$ cat config.mk
export PLATFORM = ihp-sg13g2
export DESIGN_NAME = medidor_periodo_onda
export DESIGN_NICKNAME = d
export VERILOG_FILES = /design/src/rtl/medidor_periodo_onda.sv
export SDC_FILE = /design/constraint.sdc
export NUM_CORES = 1
export LEC_CHECK = 0
export BUFFER_PORTS_ARGS = -buffer_cell sg13g2_buf_2
export CORE_MARGIN = 18
export CORE_UTILIZATION = 53
export CTS_CLUSTER_SIZE = 5
export DETAILED_ROUTE_END_ITERATION = 7
export GPL_TIMING_DRIVEN = 0
export MAX_ROUTING_LAYER = Metal4
export PLACE_DENSITY_LB_ADDON = 0.15
export SKIP_CTS_REPAIR_TIMING = 1
export SLEW_MARGIN = 20
export SYNTH_ARGS = -nofsm -noshare
export SYNTH_HDL_FRONTEND = slang
export SYNTH_SLANG_ARGS = --single-unit
$ cat constraint.sdc
create_clock -name reloj_placa -period 1.2 [get_ports reloj_placa]
set_clock_uncertainty 0.15 [all_clocks]
set_input_delay 0.06 -clock reloj_placa [delete_from_list [all_inputs] [get_ports reloj_placa]]
set_output_delay 0.06 -clock reloj_placa [all_outputs]
set_load 0.05 [all_outputs]
$ cat src/rtl/medidor_periodo_onda.sv
// Purpose: measures period and high time of an external square wave in prescaled ticks.
// Latency: results appear ETAPAS_SYNC+2 cycles after the closing input rising edge.
// Backpressure: none; dato_valido is a one-cycle strobe that the reader cannot stall.
//
// Ports:
//   reloj_placa   board clock, all logic on its rising edge
//   reset         synchronous active-high reset
//   onda_cuad     asynchronous square-wave input
//   habilitar     measurement enable; low parks the meter in ESPERA
//   valor_periodo last completed period, ticks (saturates at 2^ANCHO-1)
//   valor_alto    high time of that same period, ticks
//   dato_valido   one-cycle strobe: measurement outputs updated this cycle
//   desborde      last period (or its high time) saturated
//   sin_senal     no rising edge seen for TIMEOUT_TICKS ticks
module medidor_periodo_onda #(
    parameter int CICLOS_POR_TICK = 50,
    parameter int ANCHO           = 12,
    parameter int ETAPAS_SYNC     = 2,
    parameter int TIMEOUT_TICKS   = 8192
) (
    input  logic             reloj_placa,
    input  logic             reset,
    input  logic             onda_cuad,
    input  logic             habilitar,
    output logic [ANCHO-1:0] valor_periodo,
    output logic [ANCHO-1:0] valor_alto,
    output logic             dato_valido,
    output logic             desborde,
    output logic             sin_senal
);

    localparam int ANCHO_PRES = $clog2(CICLOS_POR_TICK);
    localparam int ANCHO_SIL  = $clog2(TIMEOUT_TICKS + 1);

    localparam logic [ANCHO-1:0]      MAX       = '1;
    localparam logic [ANCHO-1:0]      UNO_CNT   = ANCHO'(1);
    localparam logic [ANCHO_PRES-1:0] PRES_ULT  = ANCHO_PRES'(CICLOS_POR_TICK - 1);
    localparam logic [ANCHO_PRES-1:0] PRES_UNO  = ANCHO_PRES'(1);
    localparam logic [ANCHO_SIL-1:0]  SIL_LIM   = ANCHO_SIL'(TIMEOUT_TICKS);
    localparam logic [ANCHO_SIL-1:0]  SIL_PEN   = ANCHO_SIL'(TIMEOUT_TICKS - 1);
    localparam logic [ANCHO_SIL-1:0]  UNO_SIL   = ANCHO_SIL'(1);

    typedef enum logic {
        ESPERA,
        MIDIENDO
    } estado_t;

    estado_t                estado;
    logic [ETAPAS_SYNC-1:0] sync_reg;
    logic                   onda_prev;
    logic [ANCHO_PRES-1:0]  cnt_pres;
    logic [ANCHO-1:0]       cnt_periodo;
    logic [ANCHO-1:0]       cnt_alto;
    logic                   saturado;
    logic [ANCHO_SIL-1:0]   cnt_sil;

    logic onda_sinc;
    logic subida;
    logic bajada;
    logic tick;
    logic fin_silencio;

    assign onda_sinc = sync_reg[ETAPAS_SYNC-1];
    assign subida    = onda_sinc & ~onda_prev;
    assign bajada    = ~onda_sinc & onda_prev;
    // An edge restarts the time base, so a tick landing on the edge cycle is dropped.
    assign tick         = (cnt_pres == PRES_ULT) && !subida;
    assign fin_silencio = tick && (cnt_sil == SIL_PEN);

    always_ff @(posedge reloj_placa) begin
        if (reset) begin
            estado        <= ESPERA;
            sync_reg      <= '0;
            onda_prev     <= 1'b0;
            cnt_pres      <= '0;
            cnt_periodo   <= '0;
            cnt_alto      <= '0;
            saturado      <= 1'b0;
            cnt_sil       <= '0;
            valor_periodo <= '0;
            valor_alto    <= '0;
            dato_valido   <= 1'b0;
            desborde      <= 1'b0;
            sin_senal     <= 1'b0;
        end else begin
            // The synchroniser keeps running while disabled so that re-enabling
            // never sees a stale level as a fresh edge.
            sync_reg    <= {sync_reg[ETAPAS_SYNC-2:0], onda_cuad};
            onda_prev   <= onda_sinc;
            dato_valido <= 1'b0;

            if (!habilitar) begin
                estado      <= ESPERA;
                cnt_pres    <= '0;
                cnt_periodo <= '0;
                cnt_alto    <= '0;
                saturado    <= 1'b0;
                cnt_sil     <= '0;
            end else begin
                // Prescaler: edge cycle is cycle 0, so the next cycle holds 1 and
                // the tick lands on cycle CICLOS_POR_TICK-1 after the edge.
                if (subida) begin
                    cnt_pres <= PRES_UNO;
                end else if (tick) begin
                    cnt_pres <= '0;
                end else begin
                    cnt_pres <= cnt_pres + PRES_UNO;
                end

                // Silence counter runs in both states and parks at its limit.
                if (subida) begin
                    cnt_sil   <= '0;
                    sin_senal <= 1'b0;
                end else if (tick && (cnt_sil != SIL_LIM)) begin
                    cnt_sil <= cnt_sil + UNO_SIL;
                    if (fin_silencio) begin
                        sin_senal <= 1'b1;
                    end
                end

                case (estado)
                    ESPERA: begin
                        cnt_periodo <= '0;
                        cnt_alto    <= '0;
                        saturado    <= 1'b0;
                        if (subida) begin
                            estado <= MIDIENDO;
                        end
                    end
                    MIDIENDO: begin
                        if (subida) begin
                            valor_periodo <= cnt_periodo;
                            valor_alto    <= cnt_alto;
                            desborde      <= saturado;
                            dato_valido   <= 1'b1;
                            cnt_periodo   <= '0;
                            cnt_alto      <= '0;
                            saturado      <= 1'b0;
                        end else if (fin_silencio) begin
                            estado      <= ESPERA;
                            cnt_periodo <= '0;
                            cnt_alto    <= '0;
                            saturado    <= 1'b0;
                        end else begin
                            if (tick) begin
                                // Flag only when a tick is lost, i.e. the true count exceeds MAX.
                                if (cnt_periodo == MAX) begin
                                    saturado <= 1'b1;
                                end else begin
                                    cnt_periodo <= cnt_periodo + UNO_CNT;
                                end
                            end
                            // Captures ticks strictly before the falling edge; it is
                            // already saturated because cnt_periodo is.
                            if (bajada) begin
                                cnt_alto <= cnt_periodo;
                            end
                        end
                    end
                    default: estado <= ESPERA;
                endcase
            end
        end
    end

endmodule

==> results of run 1 <==
[power by group through the flow]
stage	Clock (mW)	Combinational, mW	Sequential [mW]
floorplan	0	0.0600	3.47
global placement	0	0.0761	3.47
detailed placement	0	0.0832	3.47
CTS	1.85	0.0834	3.44
global route	1.98	0.129	3.43
finish	1.82	0.115	3.44
[metal layers]
layer	track usage, %	up-vias	wire length (microns)
Metal1	-	1626	-
Metal2	18.29	1395	6800
Metal3	10.68	103	4711
Metal4	0.3169	0	717
Metal5	-	-	0
[cell type report]
type                    instances  area, sq um  area share, %
multi-input cells             271         2734          30.16
clock inverters                 4        21.77         0.2402
inverters                       3        16.33         0.1801
repair buffers                 84         1116          12.31
tie cells                      76        551.6          6.085
flip-flops and latches         76         3736          41.21
clock buffers                  28        471.7          5.204
plain buffers                  21        417.3          4.604
[critical path, delay by kind of cell, from the launching register on]
kind,cells,cell delay (ns)
flip-flops,1,0.19
AND/OR/NAND/NOR,4,0.60
AO/OA/AOI/OAI,1,0.03
buffers and inverters,5,0.44
[kinds of logic (layout without fill, tap and decap cells)]
group,after synthesis,count (layout),synth area share (%)
AO/OA/AOI/OAI,64,64,10.21
XOR/XNOR,22,22,4.790
buffers and inverters,27,140,4.682
flip-flops,76,76,55.85
other,1,76,0.1089
AND/OR/NAND/NOR,185,185,24.36
[how the worst max path moves through the flow]
stage | endpoint | slack (ns)
after global placement | cnt_periodo[8]$_SDFFE_PP0P_ | -0.19
final | cnt_alto[1]$_SDFFE_PP0P_ | -0.32
after CTS | saturado$_SDFFE_PP0P_ | -0.77
after floorplan | cnt_sil[4]$_SDFFE_PP0P_ | 0.001
after global routing | cnt_periodo[8]$_SDFFE_PP0P_ | -0.44
after detailed placement | saturado$_SDFFE_PP0P_ | -0.75
[cell usage after synthesis]
master / count / area [sq um]
nor3_1: 8 / 72.58
inv_1: 3 / 16.33
o21ai_1: 4 / 36.29
nor4_2: 1 / 21.77
nand4_1: 14 / 152.4
nor4_1: 3 / 32.66
buf_1: 11 / 79.83
and3_1: 5 / 63.50
xor2_1: 14 / 203.2
nor3_2: 1 / 16.33
nand2b_2: 1 / 14.52
buf_16: 2 / 90.72
a22oi_1: 2 / 21.70
nand2b_1: 2 / 18.14
buf_2: 8 / 72.58
xnor2_1: 8 / 116.1
or3_1: 1 / 12.70
nand3b_1: 3 / 38.10
nand3_1: 13 / 117.9
nor2_2: 6 / 65.32
dfrbpq_1: 76 / 3723
nor2_1: 20 / 145.2
buf_4: 2 / 29.03
and4_1: 5 / 72.58
a21o_1: 1 / 12.70
and2_1: 8 / 72.58
nor2b_2: 2 / 25.40
nand2_1: 84 / 609.6
buf_8: 1 / 23.59
nor2b_1: 8 / 72.58
tiehi: 1 / 7.258
a21oi_2: 14 / 203.2
a21oi_1: 40 / 362.9
a221oi_1: 3 / 43.55
[metrics by stage]
| step | setup WS, ns | setup TNS, ns |
|---|---|---|
| floorplan | 0.001308 | 0 |
| global placement | -0.1879 | -7.724 |
| detailed placement | -0.7511 | -25.06 |
| CTS | -0.7729 | -26.18 |
| global route | -0.4380 | -14.21 |
| finish | -0.3220 | -9.369 |
==> results.py, run 1 <==
metrics = {
    "clocking": {
        "cts_sinks": 76,
        "clockRootBuffer": "buf_4",
        "numCtsBuffers": 17,
        "cts_tree": "done",
        "max-clock-path-buffers": 2,
        "clk_pin_slew_ns": 0.03,
        "clk_latency_ns": 0.33,
        "htree_levels": 4,
    },
    "final_layout": {
        "antenna_cells": 0,
        "nNetsFinal": 554,
        "syn2layout_area_growth_pct": 35.98,
        "top_register": "cnt_sil",
        "largest_reg_flops": 14,
        "fillers": 517,
        "drive_above_1_share_pct": 23.45,
        "final_cell_area_sq_um": 9065,
        "final_core_utilization_pct": 73.94,
        "mostFrequentLayoutCells": "76 x tiehi, 75 x nand2_1, 69 x dfrbpq_1",
        "final_common_cell": "tiehi",
        "finalNonFillerCells": 563,
    },
    "detailed_routing": {
        "antenna_left": 0,
        "wl_per_cell_microns": 21.72,
        "drtIter0Drc": 192,
        "vias": 3124,
        "drt-vias-per-instance": 5.549,
        "finalWirelength_microns": 12230,
        "drc": 0,
        "drtPass1Iterations": 4,
    },
    "run": {
        "drv_cap": 0,
    },
    "place": {
        "dp_cells": 498,
        "place_congestion": 0.5333,
        "dpl_cell_area_sq_um": 7624,
        "dpl.hpwl_microns": 8082,
        "io_buffers": 30,
    },
    "critical_path": {
        "startpoint_type": "register",
        "path_cells": "nor2b_2 -> nand4_1 -> buf_4 -> buf_8 -> nor4_2 -> nand3b_1 -> buf_8 -> buf_1 -> buf_1 -> a21oi_1",
        "reg2reg_from": "cnt_pres[5]$_SDFF_PP0_",
        "critPathMaxFanout": 6,
        "startpoint": "cnt_pres[5]$_SDFF_PP0_",
        "required_ns": 1.27,
        "endpoint_kind": "register",
        "reg2reg_to": "cnt_alto[1]$_SDFFE_PP0P_",
        "r2r.worst_path.cells": 10,
        "crit_type": "register to register",
        "rrSetupSlack_ns": -0.32,
        "critPathArrivalTime_ns": 1.59,
        "slowest_stage": "nor4_2",
        "cpPeakStageDelay_ns": 0.21,
    },
    "sta": {
        "final_max_slew_viol_count": 0,
        "rsz0062_at_grt": "yes",
        "hold_violations": 4,
        "max_freq_ghz": 0.6570,
        "finalCritPeriodShare_pct": 126.8,
        "holdWs_ns": -0.1489,
        "setup_viol": 44,
        "maxSlewHeadroom_pct": 91.34,
        "layout_setup_ws_ns": -0.3220,
        "tightest_slew_ns": 0.2172,
        "fin_crit_ns": 1.522,
        "drv_fanout": 1,
    },
    "synth": {
        "yosys_warnings": 1,
        "synth_seq_cells": 76,
        "avgSynthCellArea_sq_um": 17.78,
        "syn_inst": 375,
        "synth.cell_area_sq_um": 6666,
        "yosysSeqAreaShare_pct": 55.85,
        "synth_cell_types": 34,
    },
    "floorplan": {
        "dieArea_sq_um": 21950,
        "die_width_microns": 148.2,
        "initial_core_util_pct": 54.37,
        "nWellTaps": 0,
        "rows": 29,
        "ios": 31,
        "die-height_microns": 148.2,
        "core_area_sq_um": 12260,
    },
    "pwr": {
        "vdd_drop_max_uv": 7211,
        "power_density_nw_per_um2": 592.4,
        "p_seq_share_pct": 64.0,
        "p_leak_nw": 268.8,
        "power.share.clock_pct": 33.8,
        "p_int_mw": 4.594,
        "power.share.switching_pct": 14.45,
        "p_total_mw": 5.370,
        "combPwrFrac_pct": 2.1,
        "netSwitchingPower_mw": 0.7762,
    },
    "global_routing": {
        "grt_max_degree": 17,
        "grt_util_all_layers_pct": 9.849,
        "grt_pass1_vias": 3004,
        "antenna_found_initial": 0,
        "grt_pass1_wl_microns": 17730,
        "gr-total-overflow": 0,
    },
    "min_path": {
        "hold_path_class": "input port to register",
        "whs_endpoint": "cnt_pres[0]$_SDFF_PP0_",
        "hold_depth": 3,
        "holdCritStartpoint": "reset",
    },
    "outcome": {
        "outcome": "finished, violations left",
        "violations": "negative hold slack, max-fanout violations, negative setup slack",
    },
}
Note: power is estimated with default switching activity, not from simulation.
==> run 2, diff against run 1 <==
--- a/config.mk
+++ b/config.mk
@@ -12,9 +12,9 @@
 export DETAILED_ROUTE_END_ITERATION = 7
 export GPL_TIMING_DRIVEN = 0
 export MAX_ROUTING_LAYER = Metal4
-export PLACE_DENSITY_LB_ADDON = 0.15
+export PLACE_DENSITY = 0.85
 export SKIP_CTS_REPAIR_TIMING = 1
-export SLEW_MARGIN = 20
+export SLEW_MARGIN = 10
 export SYNTH_ARGS = -nofsm -noshare
 export SYNTH_HDL_FRONTEND = slang
 export SYNTH_SLANG_ARGS = --single-unit
==> run 2 against run 1 <==
- the flow still finishes with violations (negative hold slack, max-fanout violations, negative setup slack)
- clock power increased by 2%
- routed wire length increased by 30%
- fmax decreased by 3.7%
- global-route usage increased by 0.95 points
- sequential power about the same
- cell count increased by 2.1%
- worst setup slack got worse by 0.059 ns
- flip-flop and latch count unchanged
- worst hold slack improved by 0.0095 ns
- register-to-register slack got worse by 0.06 ns
- first-iteration DRC count increased by 70%
- sequential share of layout area decreased by 0.28 points
- critical path type unchanged
- largest power group unchanged
==> results.py, run 2 (synthesized netlist as in run 1, its figures left out) <==
metrics = {
    "final_layout": {
        "final_cell_area_sq_um": 9126,
        "fillers": 447,
        "final_core_utilization_pct": 74.44,
        "multi_input_area_sq_um": 2736,
        "mostFrequentLayoutCells": "76 x tiehi, 73 x nand2_1, 69 x dfrbpq_1",
        "top_register": "cnt_sil",
        "seq_area_sq_um": 3736,
        "final_common_cell": "tiehi",
        "nNetsFinal": 566,
        "finalNonFillerCells": 575,
        "syn2layout_area_growth_pct": 36.91,
        "antenna_cells": 0,
        "drive_above_1_share_pct": 24.17,
        "largest_reg_flops": 14,
    },
    "floorplan": {
        "core_area_sq_um": 12260,
        "die-height_microns": 148.2,
        "die_width_microns": 148.2,
        "initial_core_util_pct": 54.37,
        "nWellTaps": 0,
        "dieArea_sq_um": 21950,
        "ios": 31,
        "rows": 29,
    },
    "clocking": {
        "clk_pin_slew_ns": 0.04,
        "max-clock-path-buffers": 2,
        "clk_latency_ns": 0.34,
        "clockRootBuffer": "buf_4",
        "cts_tree": "done",
        "htree_levels": 4,
        "numCtsBuffers": 17,
        "cts_sinks": 76,
    },
    "critical_path": {
        "crit_cells": 8,
        "startpoint_type": "register",
        "cp_num_buf_inv": 3,
        "slowest_stage": "a221oi_1",
        "critical_path.most_common_cell": "buf_4",
        "crit_type": "register to register",
        "cpPeakStageDelay_ns": 0.33,
        "path_cells": "nor2b_2 -> nand4_1 -> buf_4 -> buf_16 -> buf_4 -> a221oi_1 -> xnor2_1 -> nor2_2",
        "r2r.worst_path.cells": 8,
        "cpLargestDelayFamily": "compound AO/OA/AOI/OAI gates",
        "critPathMaxFanout": 5,
        "required_ns": 1.27,
        "critPathArrivalTime_ns": 1.65,
        "endpoint_kind": "register",
    },
    "detailed_routing": {
        "wl_per_cell_microns": 27.69,
        "vias": 3604,
        "antenna_left": 0,
        "drtPass1Iterations": 5,
        "drt-vias-per-instance": 6.268,
        "drc": 0,
        "drtIter0Drc": 326,
        "finalWirelength_microns": 15920,
    },
    "global_routing": {
        "antenna_found_initial": 0,
        "gr-total-overflow": 0,
        "grt_pass1_vias": 3029,
        "grt_pass1_wl_microns": 19140,
        "grt_util_all_layers_pct": 10.80,
        "grt_max_degree": 17,
    },
    "sta": {
        "max_freq_ghz": 0.6325,
        "fin_crit_ns": 1.581,
        "maxSlewHeadroom_pct": 85.48,
        "holdWs_ns": -0.1394,
        "hold_violations": 4,
        "layout_setup_ws_ns": -0.3809,
        "rsz0062_at_grt": "yes",
        "drv_fanout": 1,
        "tightest_slew_ns": 0.3640,
        "fin_tns_setup_ns": -9.306,
        "final_max_slew_viol_count": 0,
        "setup_viol": 49,
        "finalCritPeriodShare_pct": 131.7,
    },
    "outcome": {
        "outcome": "finished, violations left",
        "violations": "negative hold slack, max-fanout violations, negative setup slack",
    },
    "place": {
        "dpl_cell_area_sq_um": 7624,
        "dp_slack_ns": -0.7334,
        "dp_cells": 498,
        "place_congestion": 0.5333,
        "io_buffers": 30,
        "dpl.hpwl_microns": 8717,
    },
    "pwr": {
        "p_int_mw": 4.594,
        "power_density_nw_per_um2": 594.4,
        "vdd_drop_max_uv": 9870,
        "combPwrFrac_pct": 2.3,
        "p_total_mw": 5.424,
        "power.share.clock_pct": 34.3,
        "p_seq_share_pct": 63.4,
        "p_leak_nw": 276.9,
        "power.share.switching_pct": 15.31,
        "netSwitchingPower_mw": 0.8306,
    },
    "min_path": {
        "hold_path_class": "input port to register",
        "hold_depth": 3,
    },
    "run": {
        "drv_cap": 0,
    },
}
-- run 2: worst min-delay path, cell delays in order --
cell     delay (ns)
buf_2          0.08
nor2b_1        0.09
and2_1         0.09
-- run 2: per-layer routing --
metal | GRT usage [%] | vias to the layer above | routed length (microns)
Metal2 | 21.91 | 1693 | 8769
Metal4 | 0.2957 | 0 | 1569
Metal3 | 10.34 | 249 | 5583
Metal5 | - | - | 0
Metal1 | - | 1662 | -
-- run 2: area by class of cell --
type	instances	area share, %
sequential	76	40.93
multi-input combinational	271	29.98
timing repair buffer	95	13.08
tie	76	6.044
clock buffer	28	5.169
buffer	22	4.374
clock inverter	4	0.2386
inverter	3	0.1789
-- run 2: power groups by stage --
stage	sequential (mW)	combinational (mW)	clock, mW
finish	3.44	0.124	1.86
global route	3.43	0.135	1.99
CTS	3.44	0.0833	1.85
detailed placement	3.47	0.0829	0
global placement	3.47	0.0751	0
floorplan	3.47	0.0600	0
-- run 2: path summary, 6_finish.rpt --
| kind | startpoint | end | slack [ns] |
|---|---|---|---|
| worst max-delay path | cnt_pres[5]$_SDFF_PP0_ | cnt_periodo[7]$_SDFFE_PP0P_ | -0.38 |
| worst min-delay path | reset | cnt_pres[0]$_SDFF_PP0_ | -0.14 |
| worst max register to register | cnt_pres[5]$_SDFF_PP0_ | cnt_periodo[7]$_SDFFE_PP0P_ | -0.38 |
| worst min register to register | sync_reg[0]$_SDFF_PP0_ | sync_reg[1]$_SDFF_PP0_ | 0.11 |
==> run 3, diff against run 2 <==
--- a/config.mk
+++ b/config.mk
@@ -11,8 +11,9 @@
 export CTS_CLUSTER_SIZE = 5
 export DETAILED_ROUTE_END_ITERATION = 7
 export GPL_TIMING_DRIVEN = 0
+export HOLD_SLACK_MARGIN = 0.06
 export MAX_ROUTING_LAYER = Metal4
-export PLACE_DENSITY = 0.85
+export PLACE_DENSITY = 0.8
 export SKIP_CTS_REPAIR_TIMING = 1
 export SLEW_MARGIN = 10
 export SYNTH_ARGS = -nofsm -noshare
==> run 3 against run 2 <==
- flip-flop and latch count unchanged
- worst hold slack worse by 0.017 ns
- the flow still finishes with violations (negative hold slack, max-fanout violations, negative setup slack)
- worst setup slack worse by 0.030 ns
- critical endpoint is now cnt_alto[1]$_SDFFE_PP0P_
==> results.py, run 3 (synthesized netlist as in run 1, its figures left out) <==
metrics = {
    "clocking": {
        "numCtsBuffers": 17,
        "htree_levels": 4,
        "clockRootBuffer": "buf_4",
        "cts_sinks": 76,
        "max-clock-path-buffers": 2,
        "cts_tree": "done",
        "clk_latency_ns": 0.34,
        "clk_pin_slew_ns": 0.03,
    },
    "final_layout": {
        "seq_area_sq_um": 3739,
        "fillers": 490,
        "antenna_cells": 0,
        "syn2layout_area_growth_pct": 40.07,
        "final_core_utilization_pct": 76.16,
        "mostFrequentLayoutCells": "76 x tiehi, 70 x nand2_1, 67 x dfrbpq_1",
        "top_register": "cnt_sil",
        "final_cell_area_sq_um": 9337,
        "largest_reg_flops": 14,
        "nNetsFinal": 574,
        "multi_input_area_sq_um": 2758,
        "final_common_cell": "tiehi",
        "drive_above_1_share_pct": 25.47,
    },
    "critical_path": {
        "required_ns": 1.26,
        "endpoint_kind": "register",
        "crit_type": "register to register",
        "critPathArrivalTime_ns": 1.67,
        "startpoint_type": "register",
        "critPathMaxFanout": 5,
    },
    "sta": {
        "fin_tns_setup_ns": -11.71,
        "layout_setup_ws_ns": -0.4112,
        "tightest_slew_ns": 0.3010,
        "final_max_slew_viol_count": 0,
        "finalCritPeriodShare_pct": 134.3,
        "max_freq_ghz": 0.6206,
        "fin_crit_ns": 1.611,
        "rsz0062_at_grt": "yes",
        "hold_violations": 4,
        "holdWs_ns": -0.1568,
        "drv_fanout": 1,
        "maxSlewHeadroom_pct": 87.99,
        "setup_viol": 62,
    },
    "detailed_routing": {
        "wl_metal4_microns": 796,
        "drtPass1Iterations": 4,
        "top_layer": "Metal4",
        "drtIter0Drc": 186,
        "drc": 0,
        "wl_per_cell_microns": 23.06,
        "wl_metal3_microns": 4872,
        "finalWirelength_microns": 13400,
        "drt-vias-per-instance": 5.633,
        "drt-metal2-wl_microns": 7729,
        "antenna_left": 0,
        "vias": 3273,
    },
    "global_routing": {
        "antenna_found_initial": 0,
        "grt_pass1_wl_microns": 17770,
        "gr-total-overflow": 0,
        "grt_util_all_layers_pct": 10.06,
        "grt_max_degree": 17,
        "grt_pass1_vias": 2862,
    },
    "floorplan": {
        "die_width_microns": 148.2,
        "dieArea_sq_um": 21950,
        "ios": 31,
        "rows": 29,
        "core_area_sq_um": 12260,
        "die-height_microns": 148.2,
        "initial_core_util_pct": 54.37,
        "nWellTaps": 0,
    },
    "outcome": {
        "outcome": "finished, violations left",
        "violations": "negative hold slack, max-fanout violations, negative setup slack",
    },
    "min_path": {
        "hold_path_class": "input port to register",
    },
    "place": {
        "io_buffers": 30,
        "dpl.hpwl_microns": 8428,
        "place_congestion": 0.5333,
        "dpl_cell_area_sq_um": 7624,
    },
    "pwr": {
        "vdd_drop_max_uv": 6466,
        "power_density_nw_per_um2": 575.7,
        "p_leak_nw": 256.7,
        "p_total_mw": 5.375,
    },
    "run": {
        "drv_cap": 0,
    },
}
-- run 3: path summary, 6_finish.rpt --
| kind | to | start | cells after the start | slack, ns |
|---|---|---|---|---|
| setup reg to reg | cnt_alto[1]$_SDFFE_PP0P_ | cnt_pres[5]$_SDFF_PP0_ | 10 | -0.41 |
| hold / removal | cnt_pres[0]$_SDFF_PP0_ | reset | 3 | -0.16 |
| hold reg to reg | sync_reg[1]$_SDFF_PP0_ | sync_reg[0]$_SDFF_PP0_ | 1 | 0.13 |
| setup / recovery | cnt_alto[1]$_SDFFE_PP0P_ | cnt_pres[5]$_SDFF_PP0_ | 10 | -0.41 |
-- run 3: cell type report --
cell class	instances	area share, %
Buffer	22	4.897
Clock inverter	4	0.2332
Timing Repair Buffer	103	14.30
Tie cell	76	5.908
Multi-Input combinational cell	271	29.54
Sequential cell	76	40.05
Inverter	3	0.1749
Clock buffer	26	4.897
-- run 3: metal layers --
metal / global-route usage [%] / vias to the layer above
Metal3: 9.921 / 132
Metal2: 20.11 / 1473
Metal1: - / 1668
Metal5: - / -
Metal4: 0.1901 / 0
-- run 3: through the flow --
step	setup WS (ns)	cells	hold slack, ns
floorplan	0.001308	450	0.0001275
global placement	-0.1912	480	0.06301
detailed placement	-0.7362	498	0.06631
CTS	-0.7709	528	-0.2875
global route	-0.5027	581	-0.1653
finish	-0.4112	581	-0.1568
-- run 3: power by group --
group | internal, mW | switching, mW | total (mW)
Sequential | 3.43 | 0.00385 | 3.44
Combinational | 0.0502 | 0.0802 | 0.130
Clock | 1.10 | 0.707 | 1.81
-- run 3: worst max-delay path: stages, from the launching register on --
cell and delay (ns):
dfrbpq_1 0.19, nor2b_2 0.13, nand4_1 0.15, buf_4 0.12, buf_8 0.07, nor4_2 0.21
nand3b_1 0.15, buf_8 0.10, buf_2 0.09, buf_8 0.07, a21oi_1 0.04
